This run uses the ASAP7 PDK with modified .lib files. The gates' delay, capacitance and power values were changed, so the results differ from those of the original ASAP7. The other PDK files (.lef, .gds, wire RC) are unchanged.

### src/rtl/arbiter_pkg.sv
// Shared FSM encodings and line-width derivation for multi_port_arbiter.
package arbiter_pkg;

    localparam logic [1:0] ST_IDLE = 2'd0;
    localparam logic [1:0] ST_BUSY = 2'd1;
    localparam logic [1:0] ST_RESP = 2'd2;

    localparam int unsigned DEF_ADDR_W = 20;
    localparam int unsigned DEF_SHIFT  = 4;

    // Line width in bits: 2**shift bytes per bus beat.
    function automatic int unsigned line_dw(input int unsigned shift);
        return 32'd8 << shift;
    endfunction

    // Line address drops the byte-offset bits.
    function automatic int unsigned line_aw(input int unsigned addr_w, input int unsigned shift);
        return addr_w - shift;
    endfunction

    localparam int unsigned DEF_DW = line_dw(DEF_SHIFT);
    localparam int unsigned DEF_AW = line_aw(DEF_ADDR_W, DEF_SHIFT);

endpackage

### src/rtl/arb_picker.sv
// Winner selection: first requester searching upward (with wrap) from ptr_i+1.
// A pointer of NUM_PORTS-1 degenerates to lowest-index fixed priority.
module arb_picker #(
    parameter int unsigned NUM_PORTS = 2,
    localparam int unsigned IDX_W = $clog2(NUM_PORTS)
) (
    input  logic [NUM_PORTS-1:0] req_i,
    input  logic [IDX_W-1:0]     ptr_i,
    output logic [NUM_PORTS-1:0] win_oh_o_c,
    output logic [IDX_W-1:0]     win_idx_o_c,
    output logic                 found_o_c
);

    logic [IDX_W-1:0] cand;

    always_comb begin
        win_oh_o_c  = '0;
        win_idx_o_c = '0;
        found_o_c   = 1'b0;
        cand        = '0;
        for (int unsigned off = 1; off <= NUM_PORTS; off++) begin
            cand = IDX_W'((32'(ptr_i) + off) % NUM_PORTS);
            if (!found_o_c && req_i[cand]) begin
                found_o_c        = 1'b1;
                win_oh_o_c[cand] = 1'b1;
                win_idx_o_c      = cand;
            end
        end
    end

endmodule

### src/rtl/multi_port_arbiter.sv
// Multi-port bus arbiter: IDLE -> BUSY -> RESP, one outstanding transaction.
// Define MULTI_PORT_ARBITER_ROUND_ROBIN_EN for round-robin; otherwise fixed priority.
module multi_port_arbiter
    import arbiter_pkg::*;
#(
    parameter int unsigned NUM_PORTS            = 2,
    parameter int unsigned BUS_ADDRESS_WIDTH    = DEF_ADDR_W,
    parameter int unsigned BUS_DATA_WIDTH_SHIFT = DEF_SHIFT,
    localparam int unsigned DW = line_dw(BUS_DATA_WIDTH_SHIFT),
    localparam int unsigned AW = line_aw(BUS_ADDRESS_WIDTH, BUS_DATA_WIDTH_SHIFT)
) (
    input  logic                    clk_i,
    input  logic                    rst_i,
    input  logic [NUM_PORTS-1:0]    req_valid_i,
    input  logic [NUM_PORTS-1:0]    req_we_i,
    input  logic [NUM_PORTS*AW-1:0] req_addr_i,
    input  logic [NUM_PORTS*DW-1:0] req_data_i,
    output logic [NUM_PORTS-1:0]    resp_valid_o,
    output logic [NUM_PORTS-1:0]    grant_o,
    output logic [AW-1:0]           bus_addr_o,
    output logic [DW-1:0]           bus_data_o,
    output logic                    bus_we_o,
    output logic                    bus_valid_o,
    input  logic                    bus_valid_i
);

    localparam int unsigned IDX_W = $clog2(NUM_PORTS);

    logic [1:0]           state_q, state_d;
    logic [NUM_PORTS-1:0] grant_q, grant_d;
    logic [NUM_PORTS-1:0] resp_q, resp_d;
    logic                 bus_valid_q, bus_valid_d;
    logic                 bus_we_q, bus_we_d;
    logic [AW-1:0]        bus_addr_q, bus_addr_d;
    logic [DW-1:0]        bus_data_q, bus_data_d;

    logic [NUM_PORTS-1:0] win_oh;
    logic [IDX_W-1:0]     win_idx;
    logic [IDX_W-1:0]     ptr_sel;
    logic                 found;

`ifdef MULTI_PORT_ARBITER_ROUND_ROBIN_EN
    logic [IDX_W-1:0] ptr_q, ptr_d;

    // Pointer tracks the last granted port.
    always_comb begin
        ptr_d = ptr_q;
        if (state_q == ST_IDLE && found) begin
            ptr_d = win_idx;
        end
    end

    always_ff @(posedge clk_i or negedge rst_i) begin
        if (!rst_i) begin
            ptr_q <= IDX_W'(NUM_PORTS - 1);
        end else begin
            ptr_q <= ptr_d;
        end
    end

    assign ptr_sel = ptr_q;
`else
    assign ptr_sel = IDX_W'(NUM_PORTS - 1);
`endif

    arb_picker #(
        .NUM_PORTS (NUM_PORTS)
    ) u_picker (
        .req_i       (req_valid_i),
        .ptr_i       (ptr_sel),
        .win_oh_o_c  (win_oh),
        .win_idx_o_c (win_idx),
        .found_o_c   (found)
    );

    // Next-state and registered-output logic.
    always_comb begin
        state_d     = state_q;
        grant_d     = grant_q;
        resp_d      = '0;
        bus_valid_d = bus_valid_q;
        bus_we_d    = bus_we_q;
        bus_addr_d  = bus_addr_q;
        bus_data_d  = bus_data_q;
        unique case (state_q)
            ST_IDLE: begin
                if (found) begin
                    state_d     = ST_BUSY;
                    grant_d     = win_oh;
                    bus_valid_d = 1'b1;
                    for (int unsigned k = 0; k < NUM_PORTS; k++) begin
                        if (win_idx == IDX_W'(k)) begin
                            bus_we_d   = req_we_i[k];
                            bus_addr_d = req_addr_i[k*AW +: AW];
                            bus_data_d = req_data_i[k*DW +: DW];
                        end
                    end
                end
            end
            ST_BUSY: begin
                if (bus_valid_i) begin
                    state_d     = ST_RESP;
                    resp_d      = grant_q;
                    bus_valid_d = 1'b0;
                end
            end
            ST_RESP: begin
                state_d = ST_IDLE;
                grant_d = '0;
            end
            default: begin
                state_d     = ST_IDLE;
                grant_d     = '0;
                bus_valid_d = 1'b0;
            end
        endcase
    end

    always_ff @(posedge clk_i or negedge rst_i) begin
        if (!rst_i) begin
            state_q     <= ST_IDLE;
            grant_q     <= '0;
            resp_q      <= '0;
            bus_valid_q <= 1'b0;
            bus_we_q    <= 1'b0;
            bus_addr_q  <= '0;
            bus_data_q  <= '0;
        end else begin
            state_q     <= state_d;
            grant_q     <= grant_d;
            resp_q      <= resp_d;
            bus_valid_q <= bus_valid_d;
            bus_we_q    <= bus_we_d;
            bus_addr_q  <= bus_addr_d;
            bus_data_q  <= bus_data_d;
        end
    end

    assign resp_valid_o = resp_q;
    assign grant_o      = grant_q;
    assign bus_valid_o  = bus_valid_q;
    assign bus_we_o     = bus_we_q;
    assign bus_addr_o   = bus_addr_q;
    assign bus_data_o   = bus_data_q;

endmodule

### config.mk
export PLATFORM = asap7
export DESIGN_NAME = multi_port_arbiter
export DESIGN_NICKNAME = d
export VERILOG_FILES = /design/src/rtl/arbiter_pkg.sv /design/src/rtl/arb_picker.sv /design/src/rtl/multi_port_arbiter.sv
export SDC_FILE = /design/constraint.sdc
export NUM_CORES = 1
export LEC_CHECK = 0
export BUFFER_PORTS_ARGS = -buffer_cell BUFx2_ASAP7_75t_R
export CORE_MARGIN = 3
export CORE_UTILIZATION = 40
export CORNER = WC
export CTS_CLUSTER_SIZE = 8
export DETAILED_ROUTE_END_ITERATION = 7
export GPL_ROUTABILITY_DRIVEN = 1
export GPL_TIMING_DRIVEN = 0
export PLACE_DENSITY = 0.67
export REMOVE_ABC_BUFFERS = 1
export SKIP_LAST_GASP = 1
export SYNTH_ARGS = -nofsm -noshare
export SYNTH_HDL_FRONTEND = slang
export SYNTH_HIERARCHICAL = 1
export SYNTH_MINIMUM_KEEP_SIZE = 0
export SYNTH_SLANG_ARGS = --single-unit
export WC_NLDM_LIB_FILES = /design/modified/asap7sc7p5t_AO_RVT_SS_nldm_211120.lib /design/modified/asap7sc7p5t_INVBUF_RVT_SS_nldm_220122.lib /design/modified/asap7sc7p5t_OA_RVT_SS_nldm_211120.lib /design/modified/asap7sc7p5t_SIMPLE_RVT_SS_nldm_211120.lib /design/modified/asap7sc7p5t_SEQ_RVT_SS_nldm_220123.lib
### constraint.sdc
# times in ps, capacitances in fF
create_clock -name clk_i -period 400 [get_ports clk_i]
set_input_delay 20 -clock clk_i [delete_from_list [all_inputs] [get_ports clk_i]]
set_output_delay 20 -clock clk_i [all_outputs]
set_load 0.5 [all_outputs]
### asap7_excerpts/config.mk
# From asap7/config.mk (excerpt)
# The design's config.mk overrides what is set with ?=.
export DONT_USE_CELLS          = *x1p*_ASAP7* *xp*_ASAP7*
export DONT_USE_CELLS          += SDF* ICG*
export PLACE_DENSITY ?= 0.60
export MIN_ROUTING_LAYER       ?= M2
export MIN_CLK_ROUTING_LAYER   ?= M4
export MAX_ROUTING_LAYER       ?= M7
### asap7_excerpts/tech.lef
# From asap7/lef/asap7_tech_1x_201209.lef (excerpt)
LAYER M2
  TYPE ROUTING ;
  DIRECTION HORIZONTAL ;
  WIDTH 0.018 ;
  PITCH 0.045 0.036 ;
END M2
LAYER M3
  TYPE ROUTING ;
  DIRECTION VERTICAL ;
  PITCH 0.036 ;
  WIDTH 0.018 ;
END M3
LAYER M4
  TYPE ROUTING ;
  DIRECTION HORIZONTAL ;
  PITCH 0.048 ;
  WIDTH 0.024 ;
END M4
LAYER M5
  TYPE ROUTING ;
  DIRECTION VERTICAL ;
  PITCH 0.048 ;
  WIDTH 0.024 ;
END M5
LAYER M6
  TYPE ROUTING ;
  DIRECTION HORIZONTAL ;
  PITCH 0.064 ;
  WIDTH 0.032 ;
END M6
LAYER M7
  TYPE ROUTING ;
  DIRECTION VERTICAL ;
  PITCH 0.064 ;
  WIDTH 0.032 ;
  TYPE ROUTING ;
  DIRECTION VERTICAL ;
END M7
# From asap7/lef/asap7sc7p5t_28_R_1x_220121a.lef (excerpt)
SITE asap7sc7p5t
  CLASS CORE ;
  SIZE 0.054 BY 0.270 ;
END asap7sc7p5t
### asap7_excerpts/setRC.tcl
# From asap7/setRC.tcl (excerpt)
# kohm/um and fF/um, for estimates until the routed wires are extracted.
set_layer_rc -layer M2 -resistance 4.62311E-02 -capacitance 1.84542E-01
set_layer_rc -layer M3 -resistance 3.63251E-02 -capacitance 1.53955E-01
set_layer_rc -layer M4 -resistance 2.03083E-02 -capacitance 1.89434E-01
set_layer_rc -layer M5 -resistance 1.93005E-02 -capacitance 1.71593E-01
set_layer_rc -layer M6 -resistance 1.18619E-02 -capacitance 1.76146E-01
set_layer_rc -layer M7 -resistance 1.25311E-02 -capacitance 1.47030E-01
set_wire_rc -signal -resistance 3.23151E-02 -capacitance 1.73323E-01
set_wire_rc -clock -resistance 5.13971E-02 -capacitance 1.44549E-01
### asap7_excerpts/modified/cells.lib
/* modified .lib: these are not the original PDK's values */
/* Excerpt of the modified library that the flow read. Cells: for some kinds of gate, the type with
   the most total area after synthesis of run 1. It also covers part of the worst setup path after
   layout of run 1. Delay tables are given for some arcs of that path, cut to the rows and columns
   near its slews and loads. Where several tables fit an arc's edges, the slowest sets its delay;
   tables that set no delay on this path are left out. The other tables are samples, cut to their
   first index points. All files have the units and conditions of the first. Everything else is left
   out. */
/* /design/modified/asap7sc7p5t_AO_RVT_SS_nldm_211120.lib (modified) */
library (asap7sc7p5t_AO_RVT_SS_nldm_211120) {
  delay_model : table_lookup;
  capacitive_load_unit (1,ff);
  leakage_power_unit : "1pW";
  time_unit : "1ps";
  voltage_unit : "1V";
  nom_voltage : 0.63;
  lu_table_template (delay_template_7x7_x1) {
    variable_1 : input_net_transition;
    variable_2 : total_output_net_capacitance;
  }
  power_lut_template (power_template_7x7_x1) {
    variable_1 : input_transition_time;
    variable_2 : total_output_net_capacitance;
  }
  cell (AOI21x1_ASAP7_75t_R) {
    area : 0.11664;
    leakage_power () {
      value : 813.947;
    }
    pin (Y) {
      direction : output;
      function : "(!A1 * !B) + (!A2 * !B)";
      max_capacitance : 23.04;
      timing () {
        related_pin : "B";
        timing_sense : negative_unate;
        timing_type : combinational;
        when : "(A1 * !A2)";
        cell_rise (delay_template_7x7_x1) {
          index_1 ("5, 10");
          index_2 ("0.36, 0.72, 1.44, 2.88");
          values ( \
            "15.5285, 18.4781, 24.2246, 35.5048", \
            "17.1216, 20.1122, 25.9115, 37.3941" \
          );
        }
      }
      internal_power () {
        related_pin : "B";
        when : "(!A1 * !A2)";
        rise_power (power_template_7x7_x1) {
          index_1 ("5, 10, 20");
          index_2 ("0.36, 0.72");
          values ( \
            "0.192626, 0.194985", \
            "0.189306, 0.190557", \
            "0.185475, 0.186707" \
          );
        }
      }
    }
    pin (A1) {
      direction : input;
      capacitance : 0.730909;
    }
    pin (A2) {
      direction : input;
      capacitance : 0.6286;
    }
    pin (B) {
      direction : input;
      capacitance : 0.757108;
    }
  }
}
/* /design/modified/asap7sc7p5t_INVBUF_RVT_SS_nldm_220122.lib (modified) */
library (asap7sc7p5t_INVBUF_RVT_SS_nldm_211120) {
  lu_table_template (delay_template_7x7_x1) {
    variable_1 : input_net_transition;
    variable_2 : total_output_net_capacitance;
  }
  cell (BUFx10_ASAP7_75t_R) {
    area : 0.20412;
    pin (Y) {
      direction : output;
      function : "A";
      max_capacitance : 368.64;
      timing () {
        related_pin : "A";
        timing_sense : positive_unate;
        timing_type : combinational;
        cell_fall (delay_template_7x7_x1) {
          index_1 ("20, 40, 80");
          index_2 ("5.76, 11.52, 23.04, 46.08");
          values ( \
            "28.5863, 31.9965, 37.541, 47.1028", \
            "34.3483, 37.7317, 43.3293, 52.8178", \
            "44.0484, 47.5657, 53.2078, 62.7782" \
          );
        }
      }
    }
    pin (A) {
      direction : input;
      capacitance : 1.08985;
    }
  }
  cell (BUFx2_ASAP7_75t_R) {
    area : 0.0729;
    leakage_power () {
      value : 810.937;
    }
    pin (Y) {
      direction : output;
      function : "A";
      max_capacitance : 92.16;
      timing () {
        related_pin : "A";
        timing_sense : positive_unate;
        timing_type : combinational;
        cell_fall (delay_template_7x7_x1) {
          index_1 ("20, 40, 80");
          index_2 ("1.44, 2.88");
          values ( \
            "25.0484, 28.5813", \
            "30.3918, 33.9306", \
            "38.8254, 42.5988" \
          );
        }
      }
    }
    pin (A) {
      direction : input;
      capacitance : 0.491305;
    }
  }
  cell (BUFx6f_ASAP7_75t_R) {
    area : 0.1458;
    pin (Y) {
      direction : output;
      function : "A";
      max_capacitance : 184.32;
      timing () {
        related_pin : "A";
        timing_sense : positive_unate;
        timing_type : combinational;
        cell_fall (delay_template_7x7_x1) {
          index_1 ("20, 40, 80, 160");
          index_2 ("5.76, 11.52");
          values ( \
            "24.4663, 28.757", \
            "29.7131, 33.9813", \
            "37.6081, 42.1309", \
            "48.058, 52.8952" \
          );
        }
      }
    }
    pin (A) {
      direction : input;
      capacitance : 1.08566;
    }
  }
  cell (INVx1_ASAP7_75t_R) {
    area : 0.04374;
    leakage_power () {
      value : 275.792;
    }
    pin (Y) {
      direction : output;
      function : "!A";
      max_capacitance : 46.08;
      timing () {
        related_pin : "A";
        timing_sense : negative_unate;
        timing_type : combinational;
        cell_rise (delay_template_7x7_x1) {
          index_1 ("5, 10, 20");
          index_2 ("0.72, 1.44, 2.88");
          values ( \
            "9.63795, 14.1846, 23.1623", \
            "11.3543, 15.9323, 24.9204", \
            "14.7537, 19.4279, 28.4361" \
          );
        }
      }
    }
    pin (A) {
      direction : input;
      capacitance : 0.526677;
    }
  }
}
/* /design/modified/asap7sc7p5t_OA_RVT_SS_nldm_211120.lib (modified) */
library (asap7sc7p5t_OA_RVT_SS_nldm_211120) {
  lu_table_template (delay_template_7x7_x1) {
    variable_1 : input_net_transition;
    variable_2 : total_output_net_capacitance;
  }
  power_lut_template (power_template_7x7_x1) {
    variable_1 : input_transition_time;
    variable_2 : total_output_net_capacitance;
  }
  cell (OA211x2_ASAP7_75t_R) {
    area : 0.11664;
    leakage_power () {
      value : 852.994;
    }
    pin (Y) {
      direction : output;
      function : "(A1 * B * C) + (A2 * B * C)";
      max_capacitance : 92.16;
      timing () {
        related_pin : "B";
        timing_sense : positive_unate;
        timing_type : combinational;
        when : "(A1 * A2 * C)";
        cell_fall (delay_template_7x7_x1) {
          index_1 ("20, 40");
          index_2 ("1.44, 2.88");
          values ( \
            "63.9044, 70.8116", \
            "71.7014, 78.604" \
          );
        }
      }
      internal_power () {
        related_pin : "C";
        when : "(!A1 * A2 * B)";
        rise_power (power_template_7x7_x1) {
          index_1 ("5, 10");
          index_2 ("1.44, 2.88, 5.76");
          values ( \
            "0.102385, 0.105068, 0.108883", \
            "0.101903, 0.104594, 0.108445" \
          );
        }
      }
    }
    pin (A1) {
      direction : input;
      capacitance : 0.443468;
    }
    pin (A2) {
      direction : input;
      capacitance : 0.471775;
    }
    pin (B) {
      direction : input;
      capacitance : 0.357643;
    }
    pin (C) {
      direction : input;
      capacitance : 0.367653;
    }
  }
}
/* /design/modified/asap7sc7p5t_SIMPLE_RVT_SS_nldm_211120.lib (modified) */
library (asap7sc7p5t_SIMPLE_RVT_SS_nldm_211120) {
  lu_table_template (delay_template_7x7_x1) {
    variable_1 : input_net_transition;
    variable_2 : total_output_net_capacitance;
  }
  cell (AND2x2_ASAP7_75t_R) {
    area : 0.08748;
    leakage_power () {
      value : 1084.06;
    }
    pin (Y) {
      direction : output;
      function : "(A * B)";
      max_capacitance : 92.16;
    }
    pin (A) {
      direction : input;
      capacitance : 0.371422;
    }
    pin (B) {
      direction : input;
      capacitance : 0.407022;
    }
  }
  cell (AND3x1_ASAP7_75t_R) {
    area : 0.08748;
    pin (Y) {
      direction : output;
      function : "(A * B * C)";
      max_capacitance : 46.08;
      timing () {
        related_pin : "A";
        timing_sense : positive_unate;
        timing_type : combinational;
        cell_fall (delay_template_7x7_x1) {
          index_1 ("40, 80, 160");
          index_2 ("5.76, 11.52, 23.04");
          values ( \
            "35.895, 53.5471, 88.3978", \
            "41.0807, 58.4672, 93.6993", \
            "47.5305, 65.2308, 100.431" \
          );
        }
      }
    }
    pin (A) {
      direction : input;
      capacitance : 0.455394;
    }
    pin (B) {
      direction : input;
      capacitance : 0.42424;
    }
    pin (C) {
      direction : input;
      capacitance : 0.423585;
    }
  }
  cell (NAND2x1_ASAP7_75t_R) {
    area : 0.08748;
    leakage_power () {
      value : 611.94;
    }
    pin (Y) {
      direction : output;
      function : "(!A) + (!B)";
      max_capacitance : 46.08;
      timing () {
        related_pin : "A";
        timing_sense : negative_unate;
        timing_type : combinational;
        cell_rise (delay_template_7x7_x1) {
          index_1 ("5, 10, 20");
          index_2 ("0.72, 1.44");
          values ( \
            "13.7375, 18.0935", \
            "15.2465, 19.6399", \
            "18.4932, 22.8599" \
          );
        }
      }
    }
    pin (A) {
      direction : input;
      capacitance : 0.832409;
    }
    pin (B) {
      direction : input;
      capacitance : 0.832;
    }
  }
  cell (NOR2x1_ASAP7_75t_R) {
    area : 0.08748;
    leakage_power () {
      value : 1095.55;
    }
    pin (Y) {
      direction : output;
      function : "(!A * !B)";
      max_capacitance : 46.08;
      timing () {
        related_pin : "A";
        timing_sense : negative_unate;
        timing_type : combinational;
        cell_rise (delay_template_7x7_x1) {
          index_1 ("5, 10, 20");
          index_2 ("0.72, 1.44, 2.88");
          values ( \
            "13.2475, 17.6651, 26.4038", \
            "14.798, 19.2483, 28.023", \
            "17.4821, 21.9657, 30.7938" \
          );
        }
      }
    }
    pin (A) {
      direction : input;
      capacitance : 0.676948;
    }
    pin (B) {
      direction : input;
      capacitance : 0.688071;
    }
  }
  cell (OR2x4_ASAP7_75t_R) {
    area : 0.11664;
    leakage_power () {
      value : 1305.26;
    }
    pin (Y) {
      direction : output;
      function : "(A) + (B)";
      max_capacitance : 184.32;
      timing () {
        related_pin : "A";
        timing_sense : positive_unate;
        timing_type : combinational;
        cell_rise (delay_template_7x7_x1) {
          index_1 ("5, 10");
          index_2 ("2.88, 5.76");
          values ( \
            "23.635, 27.6906", \
            "24.8672, 28.9004" \
          );
        }
      }
    }
    pin (A) {
      direction : input;
      capacitance : 0.447412;
    }
    pin (B) {
      direction : input;
      capacitance : 0.462013;
    }
  }
  cell (TIEHIx1_ASAP7_75t_R) {
    area : 0.04374;
    leakage_power () {
      value : 0.462693;
    }
    pin (H) {
      direction : output;
      function : "1";
    }
  }
}
/* /design/modified/asap7sc7p5t_SEQ_RVT_SS_nldm_220123.lib (modified) */
library (asap7sc7p5t_SEQ_RVT_SS_nldm_220123) {
  lu_table_template (delay_template_7x7) {
    variable_1 : input_net_transition;
    variable_2 : total_output_net_capacitance;
  }
  power_lut_template (passive_power_template_7x1) {
    variable_1 : input_transition_time;
  }
  cell (DFFASRHQNx1_ASAP7_75t_R) {
    area : 0.37908;
    leakage_power () {
      value : 2682.94;
    }
    pin (QN) {
      direction : output;
      function : "IQN";
      max_capacitance : 46.08;
      timing () {
        related_pin : "CLK";
        timing_sense : non_unate;
        timing_type : rising_edge;
        cell_fall (delay_template_7x7) {
          index_1 ("10, 20, 40");
          index_2 ("2.88, 5.76");
          values ( \
            "65.565, 78.2973", \
            "67.8485, 80.5864", \
            "72.1351, 84.8644" \
          );
        }
      }
    }
    pin (CLK) {
      direction : input;
      capacitance : 0.447001;
      internal_power () {
        when : "(!D * !RESETN * !SETN * !QN)";
        rise_power (passive_power_template_7x1) {
          index_1 ("5, 10");
          values ( \
            "0.127361, 0.126418" \
          );
        }
      }
    }
    pin (D) {
      direction : input;
      capacitance : 0.543645;
    }
    pin (RESETN) {
      direction : input;
      capacitance : 0.725146;
    }
    pin (SETN) {
      direction : input;
      capacitance : 1.0572;
    }
    ff (IQN,IQNN) {
      clear : "!SETN";
      clocked_on : "CLK";
      next_state : "!D";
      preset : "!RESETN";
    }
  }
}
The following results are with the modified .lib, not the original.
The excerpt's cells in the synthesized netlist of run 1 --
Instances and area:
- DFFASRHQNx1 | count 152, area 57.620 um^2
- OA211x2 | count 147, area 17.146 um^2
- AOI21x1 | count 146, area 17.029 um^2
- INVx1 | count 298, area 13.035 um^2
- NAND2x1 | count 147, area 12.860 um^2
- BUFx2 | count 50, area 3.645 um^2
- BUFx6f | count 2, area 0.292 um^2
- NOR2x1 | count 3, area 0.262 um^2
- OR2x4 | count 1, area 0.117 um^2
- AND2x2 | count 1, area 0.087 um^2
- AND3x1 | count 1, area 0.087 um^2
- TIEHIx1 | count 1, area 0.044 um^2
- types not in the excerpt (9) | count 23, area 3.164 um^2
- all cells | count 972, area 125.388 um^2

Cell delays on the worst setup path of the routed design of run 1 --
Loads are pin plus wire capacitance. Wire resistance can move a delay away from a plain table lookup.
Launch: path kind reg2reg, clock arrival at the launching flip-flop 89.5 ps
Arc by arc:
- DFFASRHQNx1 | pins CLK to QN, edge in and out rise to fall, wire delay to the input 0.0 ps, input slew 17.5 ps, load 5.21 fF, arc delay 77.1 ps
- AND3x1 | pins A to Y, edge in and out fall to fall, wire delay to the input 0.9 ps, input slew 53.5 ps, load 9.86 fF, arc delay 48.6 ps
- BUFx6f | pins A to Y, edge in and out fall to fall, wire delay to the input 1.0 ps, input slew 70.4 ps, load 10.73 fF, arc delay 38.4 ps
- BUFx6f | pins A to Y, edge in and out fall to fall, wire delay to the input 0.8 ps, input slew 23.0 ps, load 11.19 fF, arc delay 28.0 ps
- BUFx10 | pins A to Y, edge in and out fall to fall, wire delay to the input 3.3 ps, input slew 23.7 ps, load 13.53 fF, arc delay 32.4 ps
- OA211x2 | pins B to Y, edge in and out fall to fall, wire delay to the input 5.0 ps, input slew 25.7 ps, load 0.66 fF, arc delay 62.4 ps
- BUFx2 | pins A to Y, edge in and out fall to fall, wire delay to the input 0.1 ps, input slew 22.5 ps, load 0.96 fF, arc delay 24.5 ps
- AOI21x1 | pins B to Y, edge in and out fall to rise, wire delay to the input 0.1 ps, input slew 9.5 ps, load 0.97 fF, arc delay 22.0 ps
At the end point: arrival time 434.0 ps, data required time 464.4 ps, setup slack 30.4 ps

The following results are with the modified .lib, not the original.
==> impl_metrics.yaml, run 1 <==
floorplanning:
  core_area_um2: 305
  die_w_um: 23.7
  placementRows: 64
  die_area_um2: 562
  fp.dieH_um: 23.7
  io_pins: 445
  initial_utilization: 0.411
run_status:
  status: "finished, final reports clean"
logic_synthesis:
  synth_area_per_cell_um2: 0.129
  ys_types: 21
  seq_area_frac_synth: 0.460
  yosys_register_bits: 152
  syn_inst: 972
  synth_area_leader_cell: "DFFASRHQNx1"
  yosysWarnings: 33
  synth_area_um2: 125
  synth_area_leaders: "DFFASRHQNx1, OA211x2, AOI21x1"
  synth_top_area_share: 0.460
grt:
  grt-ovfl-total: 0
  grt_max_degree: 46
  grt_pass1_wl_um: 6510
  grt_pass1_vias: 11452
  grt_use_total: 0.0939
hold_path:
  hold_class: "in -> reg"
timing:
  clock_skew_ps: 6.96
  finalCritPeriodShare: 0.924
  slew_headroom: 0.516
  hold_viol: 0
  setup_viol: 0
  tightestPinTransition_ps: 155
  rsz0062_at_grt: "no"
  layout_min_cycle_time_ps: 370
  timing.fmax_mhz: 2710
  drv_slew: 0
critical_path:
  critPathRequiredTime_ps: 464
  path_common_cell: "BUFx6f"
  path_class: "reg -> reg"
  slowest_delay_ps: 77
  crit_buf_inv: 4
  crit_arrival_ps: 434
  cp_top_family: "buffers and inverters"
  crit_path_end_kind: "flip-flop"
  worstPathMaxFanout: 24
  critical-path-slowest-cell: "DFFASRHQNx1"
  cp_cell_sequence: "AND3x1 -> BUFx6f -> BUFx6f -> BUFx10 -> OA211x2 -> BUFx2 -> AOI21x1"
  cp-start-kind: "flip-flop"
power_and_ir_drop:
  leakage_nw: 971
  peakVddDrop_uv: 3290
  p_per_area_nw_per_um2: 9050
placed_design:
  placed_area_um2: 170
  dpl.hpwl_um: 3650
  io_buffer_count: 444
  globalplace.congestion: 0.563
  place_inst: 1683
route:
  dr_wl_m4_um: 823
  top_layer: "M5"
  wl_per_cell_um: 2.21
  firstDrtPassIters: 4
  via_count: 12019
  drc: 0
  vias_per_cell: 5.99
  drt-initial-drc-count: 262
  m2_length_um: 1310
  wl_um: 4440
  postRouteAntennaNets: 0
  m3WireLength_um: 1750
clocking:
  clkTransAtPathRegs_ps: 20
  cts.path.max_buffers: 2
  cts_root_buf: "BUFx4"
  clkSinkCount: 152
  cts-htree-levels: 4
  insertion_delay_ps: 91
  cts_tree: "done"
  numCtsBuffers: 17
finish:
  final_cell_mix: "BUFx2, INVx1, TIEHIx1"
  syn_to_final_growth_pct: 57.5
  stdcell_area_um2: 197
  fin_nets: 2166
  final_common_cell: "BUFx2"
  fin_cells: 2008
  n_antenna_cell: 0
  drive_gt1_frac: 0.519
job:
  drv_cap: 0
-- cell usage after synthesis --
master	count
INVx1	298
AOI21x1	146
BUFx6f	2
OA21x2	2
BUFx3	9
OR2x4	1
NOR2x1	3
BUFx2	50
OR2x2	1
NAND2x2	1
AO22x1	1
TIEHIx1	1
BUFx12f	6
AO21x1	1
OR3x1	1
AND3x1	1
OA211x2	147
DFFASRHQNx1	152
AND2x2	1
INVx2	1
NAND2x1	147
-- kinds of logic after synthesis --
kind of cell | share of synthesized area
AO/OA/AOI/OAI | 0.276
buffers and inverters | 0.155
other | 0.000349
AND/OR/NAND/NOR | 0.110
flip-flops | 0.460
-- report_power, final --
| part | total (W) | internal (W) | switching [W] |
|---|---|---|---|
| combinational | 0.000936 | 0.000525 | 0.000410 |
| clock | 0.000355 | 0.000219 | 0.000136 |
| sequential | 0.000496 | 0.000385 | 0.000111 |
-- through the flow --
step | util | power [W] | hold WS (ps) | TNS, ps | setup WS, ps
finish | 0.647 | 0.00179 | 7.41 | 0 | 30.4
global route | 0.647 | 0.00188 | 1.78 | 0 | 16.6
CTS | 0.647 | 0.00181 | 3.99 | 0 | 12.3
detailed placement | 0.558 | 0.00132 | 41.7 | -1437 | -58.5
global placement | 0.531 | 0.00125 | 53.5 | -292645 | -2028
floorplan | - | 0.000938 | 2.49 | -234073 | -1604
-- worst register-to-register path, delay by kind of cell (launching register included) --
family          cells  stage delay, ps
buf+inv             4             129
simple gates        1              49
compound gates      2              89
flops               1              77
-- layout make-up --
type | count | area [um^2]
well taps | 128 | 3.73
inverters | 299 | 13.1
tie cells | 154 | 6.74
clock inverters | 5 | 0.437
clock buffers | 23 | 4.99
multi-input cells | 453 | 48.3
fillers | 1651 | 108
flip-flops and latches | 152 | 57.6
repair buffers | 794 | 62.5
-- per-layer routing --
| metal | up-vias | track usage |
|---|---|---|
| M4 | 291 | 0.0752 |
| M1 | 4647 | - |
| M3 | 927 | 0.159 |
| M5 | 0 | 0.0671 |
| M6 | 0 | 0 |
| M7 | - | 0 |
| M2 | 6154 | 0.169 |
-- registers in the layout (all words and copies together), names as in the netlist --
register,count
state_q,2
grant_o,2
resp_valid_o,2
bus_data_o,128
bus_valid_o,1
bus_we_o,1
bus_addr_o,16
-- worst paths after layout --
check | startpoint | to | slack (ps) | cells after the start
hold / removal | req_data_i[128] | bus_data_o[0] | 7 | 5
min in group asynchronous | rst_i | bus_addr_o[1] | 8 | 5
hold reg to reg | grant_o[0] | resp_valid_o[0] | 51 | 1
max in group asynchronous | rst_i | bus_data_o[2] | 313 | 6
setup reg to reg | state_q[1] | bus_addr_o[8] | 30 | 7
setup / recovery | state_q[1] | bus_addr_o[8] | 30 | 7
-- what timing repair did --
item,4_1_cts,5_1_grt
gates resized for setup,0,0
setup buffers,0,1
setup endpoints to repair,0,2
hold buffers,296,0
hold endpoints to repair,224,0
Note: power is estimated with default switching activity, not from simulation.
==> inputs of run 2 (changes only) <==
- CORE_MARGIN: 3 -> 1.2
The following results are with the modified .lib, not the original.
==> run 2 against run 1 <==
  * Setup slack worse by 2.0 ps
  * Sequential power is essentially flat
  * Final cell count increased by 0.20%
  * Sequential share of layout area fell by 0.088 points
  * Hold slack got worse by 4.2 ps
  * Via count shrank 1.1%
  * Fmax decreased by 0.53%
  * Die area shrank 28%
  * Critical endpoint is now bus_data_o[86]
==> impl_metrics.yaml, run 2 (synthesis gave the netlist of run 1 again) <==
placed_design:
  place_inst: 1683
  globalplace.congestion: 0.570
  dpl.hpwl_um: 2770
  io_buffer_count: 444
finish:
  drive_gt1_frac: 0.520
  fin_nets: 2164
  n_antenna_cell: 0
  final_cell_mix: "BUFx2, INVx1, TIEHIx1"
  syn_to_final_growth_pct: 58.0
  largest_reg_flops: 128
  fin_cells: 2012
  num-fill-cells: 1562
  final_common_cell: "BUFx2"
critical_path:
  cp_cell_sequence: "BUFx2 -> INVx2 -> AOI21x1 -> BUFx6f -> BUFx4f -> BUFx6f -> BUFx4f -> BUFx6f -> BUFx4f -> BUFx4f -> BUFx6f -> NAND2x1 -> OA211x2 -> BUFx2 -> AOI21x1"
  cp-start-kind: "input pin"
  crit_path_end_kind: "flip-flop"
  rrSetupSlack_ps: 45
  slowest_delay_ps: 61
  crit_buf_inv: 11
  crit_arrival_ps: 431
  path_class: "in -> reg"
  cp_top_family: "buffers and inverters"
  startpoint: "req_valid_i[1]"
  r2r-end: "bus_addr_o[8]"
  cp.depth: 15
  critPathRequiredTime_ps: 460
  ff2ff_path_depth: 6
  r2r-start: "state_q[1]"
  worstPathMaxFanout: 10
  critical-path-slowest-cell: "OA211x2"
floorplanning:
  initial_utilization: 0.405
  io_pins: 445
  placementRows: 65
  fp.dieH_um: 20.1
  core_area_um2: 310
  die_w_um: 20.1
  die_area_um2: 404
route:
  m3WireLength_um: 1610
  drc: 0
  drt-initial-drc-count: 295
  via_count: 11886
  vias_per_cell: 5.91
  dr_wl_m4_um: 508
  postRouteAntennaNets: 0
  firstDrtPassIters: 4
  wl_um: 3560
  m2_length_um: 1180
  wl_per_cell_um: 1.77
clocking:
  numCtsBuffers: 17
  cts_root_buf: "BUFx4"
  cts_tree: "done"
  clkSinkCount: 152
  cts-htree-levels: 4
  clkTransAtPathRegs_ps: 16
  insertion_delay_ps: 90
  cts.path.max_buffers: 2
  cts_resized: 0
grt:
  grt_use_total: 0.106
  grt_pass1_wl_um: 5580
  grt-ovfl-total: 0
  grt_max_degree: 53
  grt_pass1_vias: 11393
timing:
  finalCritPeriodShare: 0.929
  layout_min_cycle_time_ps: 372
  timing.fmax_mhz: 2690
  slew_headroom: 0.534
  tightestPinTransition_ps: 149
  whs_ps: 3.18
  hold_viol: 0
  rsz0062_at_grt: "no"
  drv_slew: 0
  setup_viol: 0
  clock_skew_ps: 6.41
run_status:
  status: "finished, final reports clean"
power_and_ir_drop:
  leakage_nw: 975
  p_per_area_nw_per_um2: 9100
  peakVddDrop_uv: 3040
job:
  drv_cap: 0
hold_path:
  hp-start: "req_data_i[254]"
  whs_endpoint: "bus_data_o[126]"
  holdPathStages: 4
  hold_class: "in -> reg"
[run 2: through the flow]
stage / TNS (ps) / util / total power, W / area, um^2 / worst slack (ps)
after floorplan: -234073 / - / 0.000938 / 126 / -1604
after global placement: -291761 / 0.523 / 0.00124 / 162 / -2032
after detailed placement: -724 / 0.549 / 0.00130 / 170 / -56.0
after CTS: 0 / 0.638 / 0.00181 / 198 / 13.6
after global routing: 0 / 0.639 / 0.00189 / 198 / 24.8
final: 0 / 0.639 / 0.00180 / 198 / 28.4
[run 2: how the worst max path moves through the flow]
| stage | endpoint |
|---|---|
| 2_1_floorplan | bus_addr_o[0] |
| 3_3_place_gp | bus_addr_o[1] |
| 3_5_place_dp | bus_data_o[62] |
| 4_1_cts | bus_data_o[62] |
| 5_1_grt | bus_data_o[62] |
| 6_report | bus_data_o[86] |
[run 2: layout make-up]
| cell class | count | area (um^2) | share of cell area |
|---|---|---|---|
| clock buffer | 26 | 5.61 | 0.0283 |
| clock inverter | 6 | 0.539 | 0.00272 |
| inverter | 299 | 13.1 | 0.0661 |
| multi-input combinational | 453 | 48.3 | 0.244 |
| sequential | 152 | 57.6 | 0.291 |
| tap | 130 | 3.79 | 0.0191 |
| tie | 154 | 6.74 | 0.0340 |
| timing repair buffer | 792 | 62.3 | 0.315 |
[run 2: worst reg2reg max path: cells and delay by family (launching register included)]
family | cells | stage delay, ps
and+or+nand+nor | 1 | 56
AOI/OAI and AO/OA | 2 | 88
DFF | 1 | 76
buffers and inverters | 3 | 112
[run 2: timing repair]
item / in CTS / in global routing
setup buffers: 0 / 2
hold buffers: 293 / 2
endpoints found under the hold margin: 226 / 2
setup endpoints to repair: 0 / 2
[run 2: report_power, final]
part | internal [W] | switching [W] | leakage (nW) | total [W]
Combinational | 0.000520 | 0.000397 | 656 | 0.000918
Sequential | 0.000385 | 0.000111 | 265 | 0.000496
Clock | 0.000247 | 0.000142 | 53.6 | 0.000388
Total | 0.00115 | 0.000649 | 975 | 0.00180
[run 2: per-layer routing]
| metal | up-vias | share of wire | GRT usage |
|---|---|---|---|
| M3 | 877 | 0.45 | 0.202 |
| M1 | 4647 | - | - |
| M6 | 0 | 0 | 0 |
| M4 | 245 | 0.14 | 0.0536 |
| M2 | 6117 | 0.33 | 0.220 |
| M7 | - | 0 | 0 |
| M5 | 0 | 0.074 | 0.0461 |
==> inputs of run 3 (changes only) <==
- CORE_MARGIN: 1.2 -> 1
The following results are with the modified .lib, not the original.
==> run 3 against run 2 <==
  * Die area down 3.9%
  * Clock power about the same
  * Clock skew shrank 0.49 ps
  * Routed wire length shrank 3.5%
  * First-iteration DRC count fell by 4.1%
  * Register-to-register slack got worse by 26 ps
  * Global-route usage rose by 0.23 points
  * Utilization is 0.18 points lower
  * Fmax is 5.3% lower
  * Via count decreased by 1.3%
  * Critical path type unchanged
  * Critical endpoint is now bus_data_o[94]
  * Highest routed layer unchanged
==> impl_metrics.yaml, run 3 (synthesis gave the netlist of run 1 again) <==
run_status:
  status: "finished, final reports clean"
route:
  wl_per_cell_um: 1.71
  drt-initial-drc-count: 283
  postRouteAntennaNets: 0
  dr_wl_m4_um: 467
  wl_um: 3430
  vias_per_cell: 5.85
  drc: 0
  m3WireLength_um: 1590
  m2_length_um: 1110
  top_layer: "M5"
  via_count: 11735
  firstDrtPassIters: 4
grt:
  grt-ovfl-total: 0
  grt_pass1_vias: 11795
  grt_use_total: 0.108
  grt_pass1_wl_um: 5490
  grt_max_degree: 60
clocking:
  cts.path.max_buffers: 2
  cts_tree: "done"
  clkSinkCount: 152
  clkTransAtPathRegs_ps: 16
  cts-htree-levels: 4
  numCtsBuffers: 17
  cts_root_buf: "BUFx4"
  insertion_delay_ps: 89
floorplanning:
  die_w_um: 19.7
  io_pins: 445
  placementRows: 65
  core_area_um2: 310
  die_area_um2: 388
  fp.dieH_um: 19.7
  initial_utilization: 0.405
placed_design:
  globalplace.congestion: 0.576
  dpl.hpwl_um: 2650
  place_inst: 1683
  io_buffer_count: 444
  placed_area_um2: 170
finish:
  final_common_cell: "BUFx2"
  final_cell_mix: "BUFx2, INVx1, TIEHIx1"
  n_antenna_cell: 0
  drive_gt1_frac: 0.518
  stdcell_area_um2: 198
  fin_nets: 2159
  fin_cells: 2006
  largest_reg_flops: 128
  syn_to_final_growth_pct: 57.5
  num-fill-cells: 1644
timing:
  clock_skew_ps: 5.92
  slew_headroom: 0.253
  setup_viol: 0
  drv_slew: 0
  layout_min_cycle_time_ps: 392
  hold_viol: 0
  rsz0062_at_grt: "no"
  tightestPinTransition_ps: 239
  whs_ps: 4.11
  timing.fmax_mhz: 2550
  finalCritPeriodShare: 0.981
  fin_setup_tns_ps: 0
critical_path:
  path_class: "in -> reg"
  critical-path-slowest-cell: "OA211x2"
  cp-start-kind: "input pin"
  crit_path_end_kind: "flip-flop"
  worstPathMaxFanout: 10
  crit_buf_inv: 12
  rrSetupSlack_ps: 19
  crit_arrival_ps: 452
  ff2ff_path_depth: 7
  slowest_delay_ps: 62
  cp_top_family: "buffers and inverters"
  cp_cell_sequence: "BUFx2 -> INVx2 -> AOI21x1 -> BUFx3 -> BUFx4f -> BUFx4f -> BUFx4f -> BUFx6f -> BUFx3 -> BUFx4f -> BUFx4f -> BUFx4f -> BUFx4f -> NAND2x1 -> OA211x2 -> AOI21x1"
  path_common_cell: "BUFx4f"
  r2r-start: "state_q[1]"
  critPathRequiredTime_ps: 459
  r2r-end: "bus_data_o[86]"
hold_path:
  hold_class: "in -> reg"
  hp-start: "req_data_i[254]"
  whs_endpoint: "bus_data_o[126]"
  holdPathStages: 4
power_and_ir_drop:
  leakage_nw: 965
  p_per_area_nw_per_um2: 9050
  peakVddDrop_uv: 3350
job:
  drv_cap: 0
==> run 3: changes by cell type in the layout (fill, tap and decap cells not counted) <==
cell          change
INVx5             -2
INVx3             -2
BUFx24            +1
BUFx12f           -1
BUFx4f            -1
CKINVDCx5p33      +1
BUFx3             +3
BUFx2             -3
BUFx6f            -7
INVx4             +3
BUFx16f           -2
BUFx10            +2
BUFx5             +1
BUFx12            +1
==> run 3: worst max path at each step <==
stage	from	endpoint	slack [ps]	depth (start not counted)
6_report	req_valid_i[1]	bus_data_o[94]	8	16
5_1_grt	req_valid_i[1]	bus_data_o[104]	4	16
2_1_floorplan	req_valid_i[1]	bus_addr_o[0]	-1604	4
3_3_place_gp	req_valid_i[1]	bus_data_o[110]	-1999	5
3_5_place_dp	req_valid_i[1]	bus_data_o[96]	-137	18
4_1_cts	req_valid_i[1]	bus_data_o[96]	2	16
==> run 3: worst min-delay path: stages <==
cell and delay (ps):
BUFx2 18, NAND2x1 13, OA211x2 38, AOI21x1 16
==> run 3: metrics by stage <==
stage	power [W]	utilization	setup WS [ps]
after floorplan	0.000938	-	-1604
after global placement	0.00124	0.523	-1999
after detailed placement	0.00130	0.548	-137
after CTS	0.00180	0.637	2.12
after global routing	0.00187	0.637	4.39
final	0.00179	0.637	7.69
==> run 3: cell type report <==
type                    instances  area (um^2)  share of cell area
clock buffers                  25         5.54              0.0281
tie cells                     154         6.74              0.0341
clock inverters                 6        0.773             0.00391
flip-flops and latches        152         57.6               0.292
well taps                     130         3.79              0.0192
repair buffers                787         61.6               0.312
inverters                     299         13.1              0.0663
multi-input cells             453         48.3               0.245
==> run 3: power by group <==
part | switching (W) | leakage, nW | internal, W
Clock | 0.000142 | 53.4 | 0.000245
Combinational | 0.000388 | 646 | 0.000515
Sequential | 0.000112 | 265 | 0.000385
Total | 0.000642 | 965 | 0.00114
==> run 3: repair_timing <==
item                                   in CTS  in global routing
resized for setup                           1                  3
hold buffers                              291                  2
endpoints found under the hold margin     191                  2
gates cloned                                0                  0
setup buffers                               2                  0
setup endpoints to repair                  16                 12
==> run 3: per-layer routing <==
metal  vias up  track usage
M1        4636            -
M2        6014        0.219
M3         816        0.216
M7           -            0
M6           0            0
M4         269       0.0504
M5           0       0.0454
